<file path="config.mk">
export PLATFORM = ihp-sg13g2
export DESIGN_NAME = reg_bus_sched
export DESIGN_NICKNAME = d
export VERILOG_FILES = /design/src/rtl/reg_bus_sched.sv
export SDC_FILE = /design/constraint.sdc
export NUM_CORES = 1
export LEC_CHECK = 0
export ABC_CLOCK_PERIOD_IN_PS = 1300
export BUFFER_PORTS_ARGS = -buffer_cell sg13g2_buf_2
export CAP_MARGIN = 40
export CORE_MARGIN = 20
export CORE_UTILIZATION = 48
export CTS_BUF_LIST = sg13g2_buf_8
export CTS_CLUSTER_SIZE = 5
export DETAILED_ROUTE_END_ITERATION = 7
export PLACE_DENSITY = 0.84
export REMOVE_ABC_BUFFERS = 1
export SYNTH_ARGS = -nofsm -noshare
export SYNTH_HDL_FRONTEND = slang
export SYNTH_SLANG_ARGS = --single-unit
export TNS_END_PERCENT = 50
</file>
<file path="constraint.sdc">
create_clock -name clk_i -period 1.3 [get_ports clk_i]
set_input_delay 0.195 -clock clk_i [delete_from_list [all_inputs] [get_ports clk_i]]
set_output_delay 0.195 -clock clk_i [all_outputs]
set_load 0.03 [all_outputs]
</file>
<file path="src/rtl/reg_bus_sched.sv">
// Register-bus scheduler: round-robin grant among requesters, range decode onto one of
// the register slaves, one transaction in flight, local error for misses and hung slaves.
module reg_bus_sched #(
  parameter int unsigned                 NumReq        = 2,
  parameter int unsigned                 NumSlv        = 4,
  parameter int unsigned                 AddrWidth     = 64,
  parameter int unsigned                 DataWidth     = 32,
  parameter int unsigned                 TimeoutCycles = 1024,
  parameter logic [NumSlv*AddrWidth-1:0] SlvStart      = '0,
  parameter logic [NumSlv*AddrWidth-1:0] SlvEnd        = '0
) (
  input  logic                            clk_i,
  input  logic                            rst_i,
  input  logic [NumReq-1:0]               req_valid_i,
  input  logic [NumReq-1:0]               req_write_i,
  input  logic [NumReq*AddrWidth-1:0]     req_addr_i,
  input  logic [NumReq*DataWidth-1:0]     req_wdata_i,
  input  logic [NumReq*(DataWidth/8)-1:0] req_wstrb_i,
  output logic [NumReq-1:0]               req_ready_o,
  output logic [DataWidth-1:0]            req_rdata_o,
  output logic                            req_error_o,
  output logic [NumSlv-1:0]               slv_valid_o,
  output logic                            slv_write_o,
  output logic [AddrWidth-1:0]            slv_addr_o,
  output logic [DataWidth-1:0]            slv_wdata_o,
  output logic [DataWidth/8-1:0]          slv_wstrb_o,
  input  logic [NumSlv-1:0]               slv_ready_i,
  input  logic [NumSlv*DataWidth-1:0]     slv_rdata_i,
  input  logic [NumSlv-1:0]               slv_error_i,
  output logic                            busy_o,
  output logic                            timeout_o
);

  localparam int unsigned StrbWidth = DataWidth / 8;
  localparam int unsigned ReqIdxW   = (NumReq > 1) ? $clog2(NumReq) : 1;
  localparam int unsigned SlvIdxW   = (NumSlv > 1) ? $clog2(NumSlv) : 1;
  localparam int unsigned CntW      = $clog2(TimeoutCycles);

  localparam logic [CntW-1:0] CntLast = CntW'(TimeoutCycles - 1);

  localparam logic [1:0] StIdle   = 2'd0;
  localparam logic [1:0] StAccess = 2'd1;
  localparam logic [1:0] StResp   = 2'd2;

  logic [1:0]           r_state;
  logic [ReqIdxW-1:0]   r_ptr;
  logic [ReqIdxW-1:0]   r_grant;
  logic                 r_write;
  logic [AddrWidth-1:0] r_addr;
  logic [DataWidth-1:0] r_wdata;
  logic [StrbWidth-1:0] r_wstrb;
  logic [SlvIdxW-1:0]   r_sel;
  logic                 r_miss;
  logic [CntW-1:0]      r_cnt;
  logic [DataWidth-1:0] r_rdata;
  logic                 r_error;
  logic                 r_timeout;

  logic                 w_any_req;
  logic [ReqIdxW-1:0]   w_gnt_idx;
  logic                 w_gnt_write;
  logic [AddrWidth-1:0] w_gnt_addr;
  logic [DataWidth-1:0] w_gnt_wdata;
  logic [StrbWidth-1:0] w_gnt_wstrb;
  logic                 w_hit;
  logic [SlvIdxW-1:0]   w_hit_idx;
  logic                 w_slv_ready;
  logic [DataWidth-1:0] w_slv_rdata;
  logic                 w_slv_error;

  // Round-robin: first pass covers requesters at/after the pointer, second pass wraps.
  always_comb begin
    w_any_req = 1'b0;
    w_gnt_idx = '0;
    for (int i = 0; i < NumReq; i++) begin
      if (!w_any_req && req_valid_i[i] && (i >= int'(r_ptr))) begin
        w_any_req = 1'b1;
        w_gnt_idx = ReqIdxW'(i);
      end
    end
    for (int i = 0; i < NumReq; i++) begin
      if (!w_any_req && req_valid_i[i]) begin
        w_any_req = 1'b1;
        w_gnt_idx = ReqIdxW'(i);
      end
    end
  end

  always_comb begin
    w_gnt_write = 1'b0;
    w_gnt_addr  = '0;
    w_gnt_wdata = '0;
    w_gnt_wstrb = '0;
    for (int i = 0; i < NumReq; i++) begin
      if (w_gnt_idx == ReqIdxW'(i)) begin
        w_gnt_write = req_write_i[i];
        w_gnt_addr  = req_addr_i[i*AddrWidth +: AddrWidth];
        w_gnt_wdata = req_wdata_i[i*DataWidth +: DataWidth];
        w_gnt_wstrb = req_wstrb_i[i*StrbWidth +: StrbWidth];
      end
    end
  end

  // Lowest-index range wins on overlap; an empty range (start == end) can never match.
  always_comb begin
    w_hit     = 1'b0;
    w_hit_idx = '0;
    for (int i = 0; i < NumSlv; i++) begin
      if (!w_hit &&
          (w_gnt_addr >= SlvStart[i*AddrWidth +: AddrWidth]) &&
          (w_gnt_addr <  SlvEnd[i*AddrWidth +: AddrWidth])) begin
        w_hit     = 1'b1;
        w_hit_idx = SlvIdxW'(i);
      end
    end
  end

  always_comb begin
    w_slv_ready = 1'b0;
    w_slv_rdata = '0;
    w_slv_error = 1'b0;
    for (int i = 0; i < NumSlv; i++) begin
      if (r_sel == SlvIdxW'(i)) begin
        w_slv_ready = slv_ready_i[i];
        w_slv_rdata = slv_rdata_i[i*DataWidth +: DataWidth];
        w_slv_error = slv_error_i[i];
      end
    end
  end

  always_ff @(posedge clk_i) begin
    if (rst_i) begin
      r_state   <= StIdle;
      r_ptr     <= '0;
      r_grant   <= '0;
      r_write   <= 1'b0;
      r_addr    <= '0;
      r_wdata   <= '0;
      r_wstrb   <= '0;
      r_sel     <= '0;
      r_miss    <= 1'b0;
      r_cnt     <= '0;
      r_rdata   <= '0;
      r_error   <= 1'b0;
      r_timeout <= 1'b0;
    end else begin
      r_timeout <= 1'b0;
      case (r_state)
        StIdle: begin
          if (w_any_req) begin
            r_state <= StAccess;
            r_grant <= w_gnt_idx;
            r_write <= w_gnt_write;
            r_addr  <= w_gnt_addr;
            r_wdata <= w_gnt_wdata;
            r_wstrb <= w_gnt_wstrb;
            r_sel   <= w_hit_idx;
            r_miss  <= !w_hit;
            r_cnt   <= '0;
          end
        end
        StAccess: begin
          r_cnt <= r_cnt + CntW'(1);
          if (r_miss) begin
            r_rdata <= '0;
            r_error <= 1'b1;
            r_state <= StResp;
          end else if (w_slv_ready) begin
            // Ready takes priority over an abort landing in the same cycle.
            r_rdata <= w_slv_rdata;
            r_error <= w_slv_error;
            r_state <= StResp;
          end else if (r_cnt == CntLast) begin
            r_rdata   <= '0;
            r_error   <= 1'b1;
            r_timeout <= 1'b1;
            r_state   <= StResp;
          end
        end
        StResp: begin
          r_ptr   <= (32'(r_grant) == NumReq - 1) ? '0 : r_grant + 1'b1;
          r_state <= StIdle;
        end
        default: r_state <= StIdle;
      endcase
    end
  end

  always_comb begin
    slv_valid_o = '0;
    req_ready_o = '0;
    for (int i = 0; i < NumSlv; i++) begin
      slv_valid_o[i] = (r_state == StAccess) && !r_miss && (r_sel == SlvIdxW'(i));
    end
    for (int i = 0; i < NumReq; i++) begin
      req_ready_o[i] = (r_state == StResp) && (r_grant == ReqIdxW'(i));
    end
  end

  assign req_rdata_o = (r_state == StResp) ? r_rdata : '0;
  assign req_error_o = (r_state == StResp) ? r_error : 1'b0;
  assign slv_write_o = r_write;
  assign slv_addr_o  = r_addr;
  assign slv_wdata_o = r_wdata;
  assign slv_wstrb_o = r_wstrb;
  assign busy_o      = (r_state != StIdle);
  assign timeout_o   = r_timeout;

endmodule
</file>
Word level (Yosys, flattened, before mapping). Index checks and enable logic that the tools add are counted.

Output and inout port bits: 142. Bits in registers: 150. Word-level logic and storage cells: 70. Input port bits: 342.

$lt $le $gt $ge: 1. Reduce and logical (&&, ||, !) cells: 20. Equality and inequality tests: 5. Bitwise gates (word level): 2. $add $sub $neg: 2. Muxes and demuxes: 28.

Operators by type and width (number): 32-bit 2-to-1 mux (5); 64-bit 2-to-1 mux (1); 10-bit one-hot mux with 2 select lines (1); 1-bit 2-to-1 mux (14); 10-bit by 1-bit adder with 10-bit output (second input constant) (1); 10-bit equality test (second input constant) (1); 10-bit 2-to-1 mux (1); 2-bit 2-to-1 mux (4); 2-bit AND reduction (4); 1-bit logical AND (7); 1-bit logical NOT (4); 4-bit 2-to-1 mux (1); 4-bit inequality test (second input constant) (1); 2-bit one-hot mux with 2 select lines (1); 2-bit nonzero test (2); 4-bit OR reduction (1); 3-bit nonzero test (1); 2-bit by 1-bit equality test with 1-bit output (second input constant) (1); 2-bit equality test (second input constant) (1); 2-bit logical NOT (1); 2-bit inequality test (second input constant) (1); 1-bit NOT (2); 1-bit adder (second input constant) (1); 1-bit greater-or-equal comparator (first input constant) (1).

Logic depth before layout (Yosys ltp). Gate-level depths: netlist of run 1.

Word-level depth: 14. Gate-level depth with buffers: 8. Gate-level depth less buffers: 4.

Least setup slack after synthesis of run 1. No wires, ideal clock.

Kind: reg-to-output. Start: register r_state[1]. End: output req_rdata_o[10]. Setup slack: 265 ps. Stages on the path, launching flop included: 6. Data required time: 1105 ps. Data arrival time: 840 ps. Buffers on the path: 3. Cells stage by stage: dfrbpq_1 buf_2 nand2b_1 buf_1 buf_1 nor2_1.

Longest elaborated chain between the ends: 2.

Ends and longest elaborated chain: start: declaration (line 45) `logic [1:0] r_state;`; start signal: assignment (line 133) `r_state <= StIdle;`; start signal: assignment (line 151) `r_state <= StAccess;`; start signal: assignment (line 167) `r_state <= StResp;`; 2-bit equality test (line 200) `assign req_rdata_o = (r_state == StResp) ? r_rdata : '0;`; 32-bit 2-to-1 mux (line 200); end: declaration (line 20) `output logic [DataWidth-1:0] req_rdata_o,`.

No other way between the ends.

Worst setup path in the final report of run 1.
Start: register r_state[1]. End: output req_rdata_o[21].

The elaborated chain is that of the path after synthesis.

==> flow_metrics.tcl, run 1 <==
set metrics [dict create \
    synth_comb_area_leader "compound AO/OA/AOI/OAI gates" \
    p_per_area_nw_per_um2 641.0 \
    ys_seq_area_frac 0.5019 \
    violations "fanout limit" \
    cts_buffers 49 \
    vias_per_cell 4.860 \
    clock.fmax_ghz 0.8181 \
    syn2layout_area_growth_pct 41.95 \
    cts-root-buf "buf_8" \
    p_leak_nw 711.6 \
    grt_pass1_wl_um 54520 \
    slew_headroom 0.9082 \
    critical-path-top-cell-by-count "buf_2" \
    cp-end-kind "primary output" \
    yosysTopAreaCellShare 0.5019 \
    period_minus_slack_ps 1222 \
    finalHoldViolations 0 \
    finalClockSkew_ps 5.655 \
    synth-compound-area-share 0.1543 \
    numPortBuffers 378 \
    io_pins 484 \
    setup_viol 0 \
    required_ps 1110 \
    taps 0 \
    crit_path_cell_trace "nand2b_1 > buf_4 > buf_2 > nor2_1 > buf_2" \
    crit_arrival_ps 1030 \
    clock_path_buffers 3 \
    post-dp-hpwl_um 31330 \
    slew_viol_final 0 \
    muxShareOfSynthArea 0.1289 \
    synth_cell_types 31 \
    swShare 0.2117 \
    cts.sinks 150 \
    wl_per_cell_um 23.86 \
    place_area_um2 19530 \
    fp.dieW_um 214.6 \
    first_pass_iters 4 \
    worstMarginPinSlew_ps 230.3 \
    overflow 0 \
    final_util 0.7012 \
    slowest_stage "dfrbpq_1" \
    initial_core_util 0.4940 \
    antenna_cells 0 \
    netlist_instances 934 \
    ant_nets 0 \
    avgSynthCellArea_um2 15.67 \
    p_int_mw 10.50 \
    setup.worst_path.class "register to primary output" \
    critical_path.max_stage_delay_ps 220 \
    p_seq_frac 0.524 \
    postLayoutCellArea_um2 20780 \
    drv_fanout 1 \
    drv_cap 0 \
    finalCritPeriodShare 0.9402 \
    ctsHoldBuffers 0 \
    setup_slack_ps 77.73 \
    synth_largest_area_cell "dfrbpq_1" \
    outcome "complete, but fails checks" \
    dieArea_um2 46070 \
    synth-seq-cells 150 \
    grt_start_max_net_pins 17 \
    tritoncts "done" \
    drt_iter0_drc 341 \
    hold_path.class "input pin to register" \
    pwr-share-clk 0.314 \
    core_area_um2 29640 \
    row_count 45 \
    synth.area.top_cells "dfrbpq_1, mux2_1, inv_1, o21ai_1, a21oi_1" \
    fillers 1377 \
    synth_area_um2 14640 \
    nets 1908 \
    pre_cts_slack_ps 47.36 \
    cts_max_level 5 \
    gp_congestion 0.6432 \
    critPathLaunchType "register" \
    p_sw_mw 2.819 \
    wl_um 37560 \
    synth_warnings 1 \
    drc 0 \
    fin_setup_tns_ps 0 \
    die_h_um 214.6 \
    yosys.area_share.simple 0.06097 \
    antenna_found_initial 0 \
    drive_above_1_share 0.3030 \
    clkTransAtPathRegs_ps 30 \
    max-vdd-ir-drop_mv 6.214 \
    track_usage 0.1058 \
    grt_pass1_vias 7870 \
    path_max_fanout 8 \
    p_comb_frac 0.162 \
    synth_xor_area_frac 0.006940 \
    clk_latency_ps 300 \
    vias 7650 \
]
metrics by stage:
stage | hold slack (ps) | instances | power (mW)
finish | 58.75 | 1574 | 13.32
detailed placement | 293.1 | 1514 | 9.137
global placement | 293.6 | 1510 | 9.068
global route | 32.76 | 1574 | 13.75
CTS | 37.65 | 1574 | 13.34
floorplan | 247.7 | 1017 | 8.400
area by class of cell:
cell class,count,area [um2],area share
clock buffers,49,1156,0.05561
tie cells,153,1110,0.05343
clock inverters,10,54.43,0.002619
flip-flops and latches,150,7350,0.3537
inverters,245,1335,0.06426
multi-input cells,469,5146,0.2476
repair buffers,498,4630,0.2228
worst max-delay path, delay by kind of cell, from the launching register on:
family        cells  cell delay, ps
flops             1             220
buf+inv           3             350
simple gates      2             160
synth_stat cells:
master and number:
inv_1 244, dfrbpq_1 150, o21ai_1 137, a21oi_1 105
mux2_1 104, nor2_1 50, buf_2 36, nand2_1 36
buf_1 20, buf_8 7, xnor2_1 7, nor4_1 6
nor3_1 5, a21o_1 3, buf_16 3, buf_4 2
nand2b_1 2, nand3_1 2, nand4_1 2, or2_1 2
a221oi_1 1, a22oi_1 1, and2_1 1, and3_1 1
inv_2 1, nand3b_1 1, nor2b_1 1, nor3_2 1
nor4_2 1, tiehi 1, tielo 1
final timing paths:
| kind | startpoint | end | slack [ps] | depth (start not counted) |
|---|---|---|---|---|
| setup / recovery | r_state[1]$_SDFFE_PP0P_ | req_rdata_o[21] | 80 | 5 |
| hold / removal | slv_rdata_i[19] | r_rdata[19]$_SDFFE_PP0P_ | 60 | 3 |
| setup reg to reg | r_state[1]$_SDFFE_PP0P_ | slv_addr_o[46]$_SDFFE_PP0P_ | 100 | 8 |
| hold reg to reg | r_rdata[9]$_SDFFE_PP0P_ | r_rdata[9]$_SDFFE_PP0P_ | 300 | 2 |
layer usage:
layer   vias up  GRT usage  wire length, um
Metal1     4159          -                -
Metal2     3356     0.2608            19630
Metal3      133     0.1700            16950
Metal4        2   0.002133              975
Metal5        -          0                4
power by group through the flow:
| stage | combinational (mW) | clock (mW) | sequential (mW) |
|---|---|---|---|
| 6_report | 2.15 | 4.19 | 6.98 |
| 5_1_grt | 2.31 | 4.43 | 7.01 |
| 4_1_cts | 2.12 | 4.23 | 6.98 |
| 3_5_place_dp | 2.11 | 0 | 7.03 |
| 3_3_place_gp | 2.06 | 0 | 7.01 |
| 2_1_floorplan | 1.05 | 0 | 7.35 |
placed cells by master (no fill, tap or decap):
| cell type | count |
|---|---|
| nor3_1 | 5 |
| xnor2_1 | 7 |
| buf_4 | 11 |
| a21oi_2 | 1 |
| buf_8 | 62 |
| tiehi | 150 |
| nand2b_1 | 2 |
| a21oi_1 | 104 |
| o21ai_1 | 137 |
| dfrbpq_1 | 149 |
| nor4_1 | 6 |
| and3_1 | 1 |
| and2_1 | 1 |
| nor2b_1 | 1 |
| inv_2 | 1 |
| nand2_1 | 36 |
| nor3_2 | 1 |
| a221oi_1 | 1 |
| dfrbpq_2 | 1 |
| buf_2 | 399 |
| tielo | 3 |
| mux2_1 | 104 |
| inv_1 | 254 |
| a22oi_1 | 1 |
| nand3_1 | 2 |
| nand3b_1 | 1 |
| or2_1 | 2 |
| nor4_2 | 1 |
| nor2_1 | 50 |
| nand4_1 | 2 |
| a21o_1 | 3 |
| buf_1 | 75 |
sequential cells by signal, indices dropped and copies added (netlist names):
name,count
r_miss,1
r_rdata,32
slv_wstrb_o,4
slv_write_o,1
timeout_o,1
slv_addr_o,64
r_state,2
r_ptr,1
r_cnt,10
slv_wdata_o,32
r_grant,1
r_error,1
what timing repair did:
item | 4_1_cts | 5_1_grt
setup endpoints to repair | 32 | 52
setup buffers | 1 | 0
gates resized for setup | 0 | 10
kinds of logic (layout without fill, tap and decap cells):
kind of cell	count (synthesis)	in the layout
DFF	150	150
buffers and inverters	313	802
AOI/OAI and AO/OA	247	247
xor gates and xnor gates	7	7
other	2	153
and+or+nand+nor	111	111
muxes	104	104
Note: power is estimated with default switching activity, not from simulation.
==> inputs of run 2 (changes only) <==
- CORE_UTILIZATION: 48 -> 47
- CTS_BUF_LIST: sg13g2_buf_8 -> sg13g2_buf_4 sg13g2_buf_8 sg13g2_buf_16
- PLACE_DENSITY: 0.84 -> 0.82
- SKIP_LAST_GASP: unset -> 1
==> run 2 against run 1 <==
  * The flow finishes with violations (fanout limit, setup timing)
  * Sequential power about the same
  * Utilization increased by 3.1 points
  * Hold slack got worse by 32 ps
  * Via count increased by 8.8%
  * Global-route usage increased by 0.88 points
  * Register-to-register slack got worse by 80 ps
  * Critical path depth unchanged
==> flow_metrics.tcl, run 2 (synthesis gave the netlist of run 1 again) <==
set metrics [dict create \
    outcome "complete, but fails checks" \
    violations "fanout limit, setup timing" \
    setup_slack_ps -20.64 \
    core_area_um2 29960 \
    syn2layout_area_growth_pct 49.88 \
    final_common_cell "buf_2" \
    p_leak_nw 694.0 \
    tritoncts "done" \
    critical_path.max_stage_delay_ps 180 \
    period_minus_slack_ps 1321 \
    vias_per_cell 5.175 \
    setup_viol 2 \
    drc 0 \
    nets 1942 \
    cp-end-kind "primary output" \
    grt_start_max_net_pins 17 \
    max-vdd-ir-drop_mv 6.279 \
    row_count 45 \
    slowest_stage "dfrbpq_2" \
    slew_viol_final 0 \
    clkTransAtPathRegs_ps 30 \
    first_pass_iters 4 \
    cts_max_level 5 \
    pre_cts_slack_ps -12.34 \
    wl_per_cell_um 26.54 \
    antenna_found_initial 0 \
    final_cells 1608 \
    fp.dieW_um 216.5 \
    path_max_fanout 7 \
    p_sw_mw 3.073 \
    postLayoutCellArea_um2 21940 \
    drv_fanout 1 \
    rrSetupSlack_ps 20 \
    die_h_um 216.5 \
    largest_register_ffs 64 \
    numPortBuffers 378 \
    p_seq_frac 0.482 \
    clk_latency_ps 370 \
    initial_core_util 0.4886 \
    taps 0 \
    hold_path.class "input pin to register" \
    finalCritPeriodShare 1.016 \
    dieArea_um2 46870 \
    grt_pass1_vias 8321 \
    layout_common_cells "buf_2, inv_1, tiehi" \
    place_area_um2 19340 \
    clock.fmax_ghz 0.7572 \
    vias 8322 \
    drv_cap 0 \
    swShare 0.2120 \
    overflow 0 \
    cts_buffers 49 \
    dp_cells 1502 \
    slew_headroom 0.9079 \
    fin_setup_tns_ps -25.78 \
    drt_iter0_drc 469 \
    io_pins 484 \
    layout.area.seq_um2 7352 \
    required_ps 1110 \
    drive_above_1_share 0.3091 \
    worstMarginPinSlew_ps 231.0 \
    final_util 0.7323 \
    antenna_cells 0 \
    p_int_mw 11.43 \
    critical-path-top-cell-by-count "buf_8" \
    p_comb_frac 0.153 \
    critPathLaunchType "register" \
    finalHoldViolations 0 \
    fillers 1300 \
    wl_um 42670 \
    crit_arrival_ps 1130 \
    post-dp-hpwl_um 31780 \
    track_usage 0.1146 \
    grt_pass1_wl_um 60750 \
    setup.worst_path.class "register to primary output" \
    cts.sinks 150 \
    rsz0062_at_grt "true" \
    clock_path_buffers 3 \
    fin_hold_ws_ps 26.63 \
    cts-root-buf "buf_8" \
    p_per_area_nw_per_um2 660.7 \
    pwr-share-clk 0.365 \
    finalClockSkew_ps 6.877 \
    ant_nets 0 \
    gp_congestion 0.6518 \
    multi_input_area_um2 5213 \
    power_mw 14.50 \
    crit_path_cell_trace "nand2b_2 > buf_8 > buf_8 > nor2_1 > buf_2" \
]
==> run 2: cell types whose count changed in the layout (fill, tap and decap cells not counted), sizes merged <==
| cell | previous run | this run |
|---|---|---|
| buf | 547 | 551 |
| dlygate4sd3 | 0 | 30 |
==> run 2: area by class of cell <==
cell class / count / area share
multi-input combinational: 469 / 0.2376
timing repair buffer: 532 / 0.2449
sequential: 150 / 0.3350
inverter: 245 / 0.06086
clock inverter: 10 / 0.002481
clock buffer: 49 / 0.06855
tie: 153 / 0.05060
==> run 2: critical path, delay by kind of cell (launching register included) <==
kind,cells,cell delay [ps]
buffers and inverters,3,330
DFF,1,180
and+or+nand+nor,2,240
==> run 2: power groups by stage <==
stage	sequential (mW)	combinational [mW]	clock [mW]
5_1_grt	7.01	2.39	5.59
4_1_cts	6.98	2.15	5.32
2_1_floorplan	7.35	1.05	0
3_5_place_dp	7.03	2.06	0
3_3_place_gp	7.01	2.02	0
6_report	6.99	2.22	5.29
==> run 2: layer usage <==
| metal | GRT usage | routed length [um] |
|---|---|---|
| Metal2 | 0.2912 | 22740 |
| Metal3 | 0.1774 | 18050 |
| Metal4 | 0.002708 | 1879 |
| Metal5 | 0 | 6 |
==> run 2: what timing repair did <==
| action | 4_1_cts | 5_1_grt |
|---|---|---|
| setup buffers | 5 | 12 |
| endpoints found under the setup margin | 36 | 71 |
| pin swaps | 0 | 4 |
| hold buffers | 30 | 0 |
| gates resized for setup | 49 | 23 |
| endpoints found under the hold margin | 30 | 0 |
==> run 2: final timing paths <==
check	end	start	cells past startpoint
worst max-delay path	req_rdata_o[3]	r_state[0]$_SDFFE_PP0P_	5
worst min-delay path	r_rdata[12]$_SDFFE_PP0P_	slv_rdata_i[12]	3
worst max register to register	r_rdata[7]$_SDFFE_PP0P_	r_cnt[3]$_SDFFE_PP0P_	6
worst min register to register	r_rdata[17]$_SDFFE_PP0P_	r_rdata[17]$_SDFFE_PP0P_	2
==> inputs of run 3 (changes only) <==
- CORE_ASPECT_RATIO: unset -> 0.9
==> run 3 against run 2 <==
  * The flow finishes with violations (fanout limit)
  * Sequential power about the same
  * Combinational power about the same
  * Clock skew about the same
  * Count of clock-buffer cells in the layout unchanged
  * Via count down 3.4%
  * Global-route usage down 0.22 points
==> flow_metrics.tcl, run 3 (synthesis gave the netlist of run 1 again) <==
set metrics [dict create \
    final_common_cell "buf_2" \
    die_h_um 207.4 \
    max-vdd-ir-drop_mv 12.07 \
    p_int_mw 11.45 \
    slew_viol_final 0 \
    first_pass_iters 5 \
    taps 0 \
    post-dp-hpwl_um 31890 \
    vias 8038 \
    cts_max_level 5 \
    p_comb_frac 0.154 \
    clock.fmax_ghz 0.7787 \
    drv_cap 0 \
    tritoncts "done" \
    row_count 43 \
    core_area_um2 30190 \
    wl_um 41470 \
    p_sw_mw 3.061 \
    pwr-share-clk 0.365 \
    worstMarginPinSlew_ps 211.2 \
    rsz0062_at_grt "true" \
    cts-root-buf "buf_8" \
    outcome "complete, but fails checks" \
    antenna_found_initial 0 \
    drv_fanout 1 \
    drt_iter0_drc 477 \
    antenna_cells 0 \
    drc 0 \
    fin_hold_ws_ps 30.12 \
    cp-end-kind "primary output" \
    ant_nets 0 \
    swShare 0.2110 \
    dieArea_um2 46890 \
    numPortBuffers 378 \
    violations "fanout limit" \
    wl_per_cell_um 25.98 \
    clkTransAtPathRegs_ps 20 \
    overflow 0 \
    final_util 0.7273 \
    vias_per_cell 5.036 \
    path_max_fanout 8 \
    initial_core_util 0.4849 \
    clock_path_buffers 3 \
    dp_cells 1502 \
    grt_pass1_wl_um 59320 \
    setup.worst_path.class "register to primary output" \
    p_leak_nw 716.6 \
    period_minus_slack_ps 1284 \
    largest_register_ffs 64 \
    hold_path.class "input pin to register" \
    finalCritPeriodShare 0.9879 \
    final_cells 1596 \
    drive_above_1_share 0.3139 \
    required_ps 1110 \
    fp.dieW_um 226.0 \
    track_usage 0.1124 \
    cts.sinks 150 \
    p_per_area_nw_per_um2 660.7 \
    finalClockSkew_ps 6.412 \
    nets 1930 \
    clk_latency_ps 370 \
    grt_pass1_vias 8347 \
    grt_start_max_net_pins 17 \
    setup_viol 0 \
    slew_headroom 0.9158 \
    syn2layout_area_growth_pct 49.99 \
    p_seq_frac 0.481 \
    io_pins 484 \
    gp_congestion 0.6527 \
    critPathLaunchType "register" \
    cts_buffers 49 \
    fillers 1277 \
    layout_common_cells "buf_2, inv_1, tiehi" \
    finalHoldViolations 0 \
    crit_arrival_ps 1090 \
]
[run 3: power by group through the flow]
stage	Combinational, mW	Clock, mW	Sequential, mW
final	2.24	5.29	6.98
after global placement	2.06	0	7.01
after CTS	2.19	5.32	6.98
after global routing	2.41	5.55	7.01
after detailed placement	2.10	0	7.03
after floorplan	1.05	0	7.35
[run 3: per-stage QoR]
stage	worst slack [ps]	TNS (ps)	total power [mW]	area (um2)
6_report	15.74	0	14.51	21960
5_1_grt	-65.59	-1089	14.98	21960
4_1_cts	-16.71	-126.8	14.50	21750
3_5_place_dp	-0.7997	-0.7997	9.128	19470
3_3_place_gp	75.31	0	9.068	19460
2_1_floorplan	-3887	-407400	8.400	14930
[run 3: area by class of cell]
class / count / area (um2) / share of cell area
Tie cell: 153 / 1110 / 0.05057
Clock inverter: 10 / 54.43 / 0.002479
Sequential cell: 150 / 7352 / 0.3348
Timing Repair Buffer: 520 / 5380 / 0.2450
Clock buffer: 49 / 1504 / 0.06850
Multi-Input combinational cell: 469 / 5224 / 0.2379
Inverter: 245 / 1335 / 0.06081
[run 3: what timing repair did]
action | in CTS | in global routing
endpoints found under the setup margin | 32 | 48
resized for setup | 32 | 31
pin swaps | 0 | 3
hold buffers | 31 | 0
hold endpoints to repair | 30 | 0
setup buffers | 4 | 1
[run 3: per-layer routing]
metal / global-route usage / up-vias / routed length (um)
Metal1: - / 4210 / -
Metal2: 0.2794 / 3641 / 22270
Metal3: 0.1817 / 187 / 18080
Metal4: 0 / 0 / 1118
Metal5: 0 / - / 0
[run 3: final timing paths]
| kind | start | to | slack [ps] | depth (start not counted) |
|---|---|---|---|---|
| worst max-delay path | r_state[0]$_SDFFE_PP0P_ | req_rdata_o[19] | 20 | 5 |
| worst min-delay path | slv_rdata_i[24] | r_rdata[24]$_SDFFE_PP0P_ | 30 | 3 |
| worst max register to register | r_state[0]$_SDFFE_PP0P_ | slv_addr_o[47]$_SDFFE_PP0P_ | 80 | 8 |
| worst min register to register | r_ptr$_SDFFE_PP0P_ | r_ptr$_SDFFE_PP0P_ | 310 | 2 |
[run 3: critical path, stage by stage, from the launching register on]
cell and delay [ps]:
dfrbpq_2 180, nand2b_2 140, buf_8 120, buf_16 90, nor2_1 70, buf_4 130
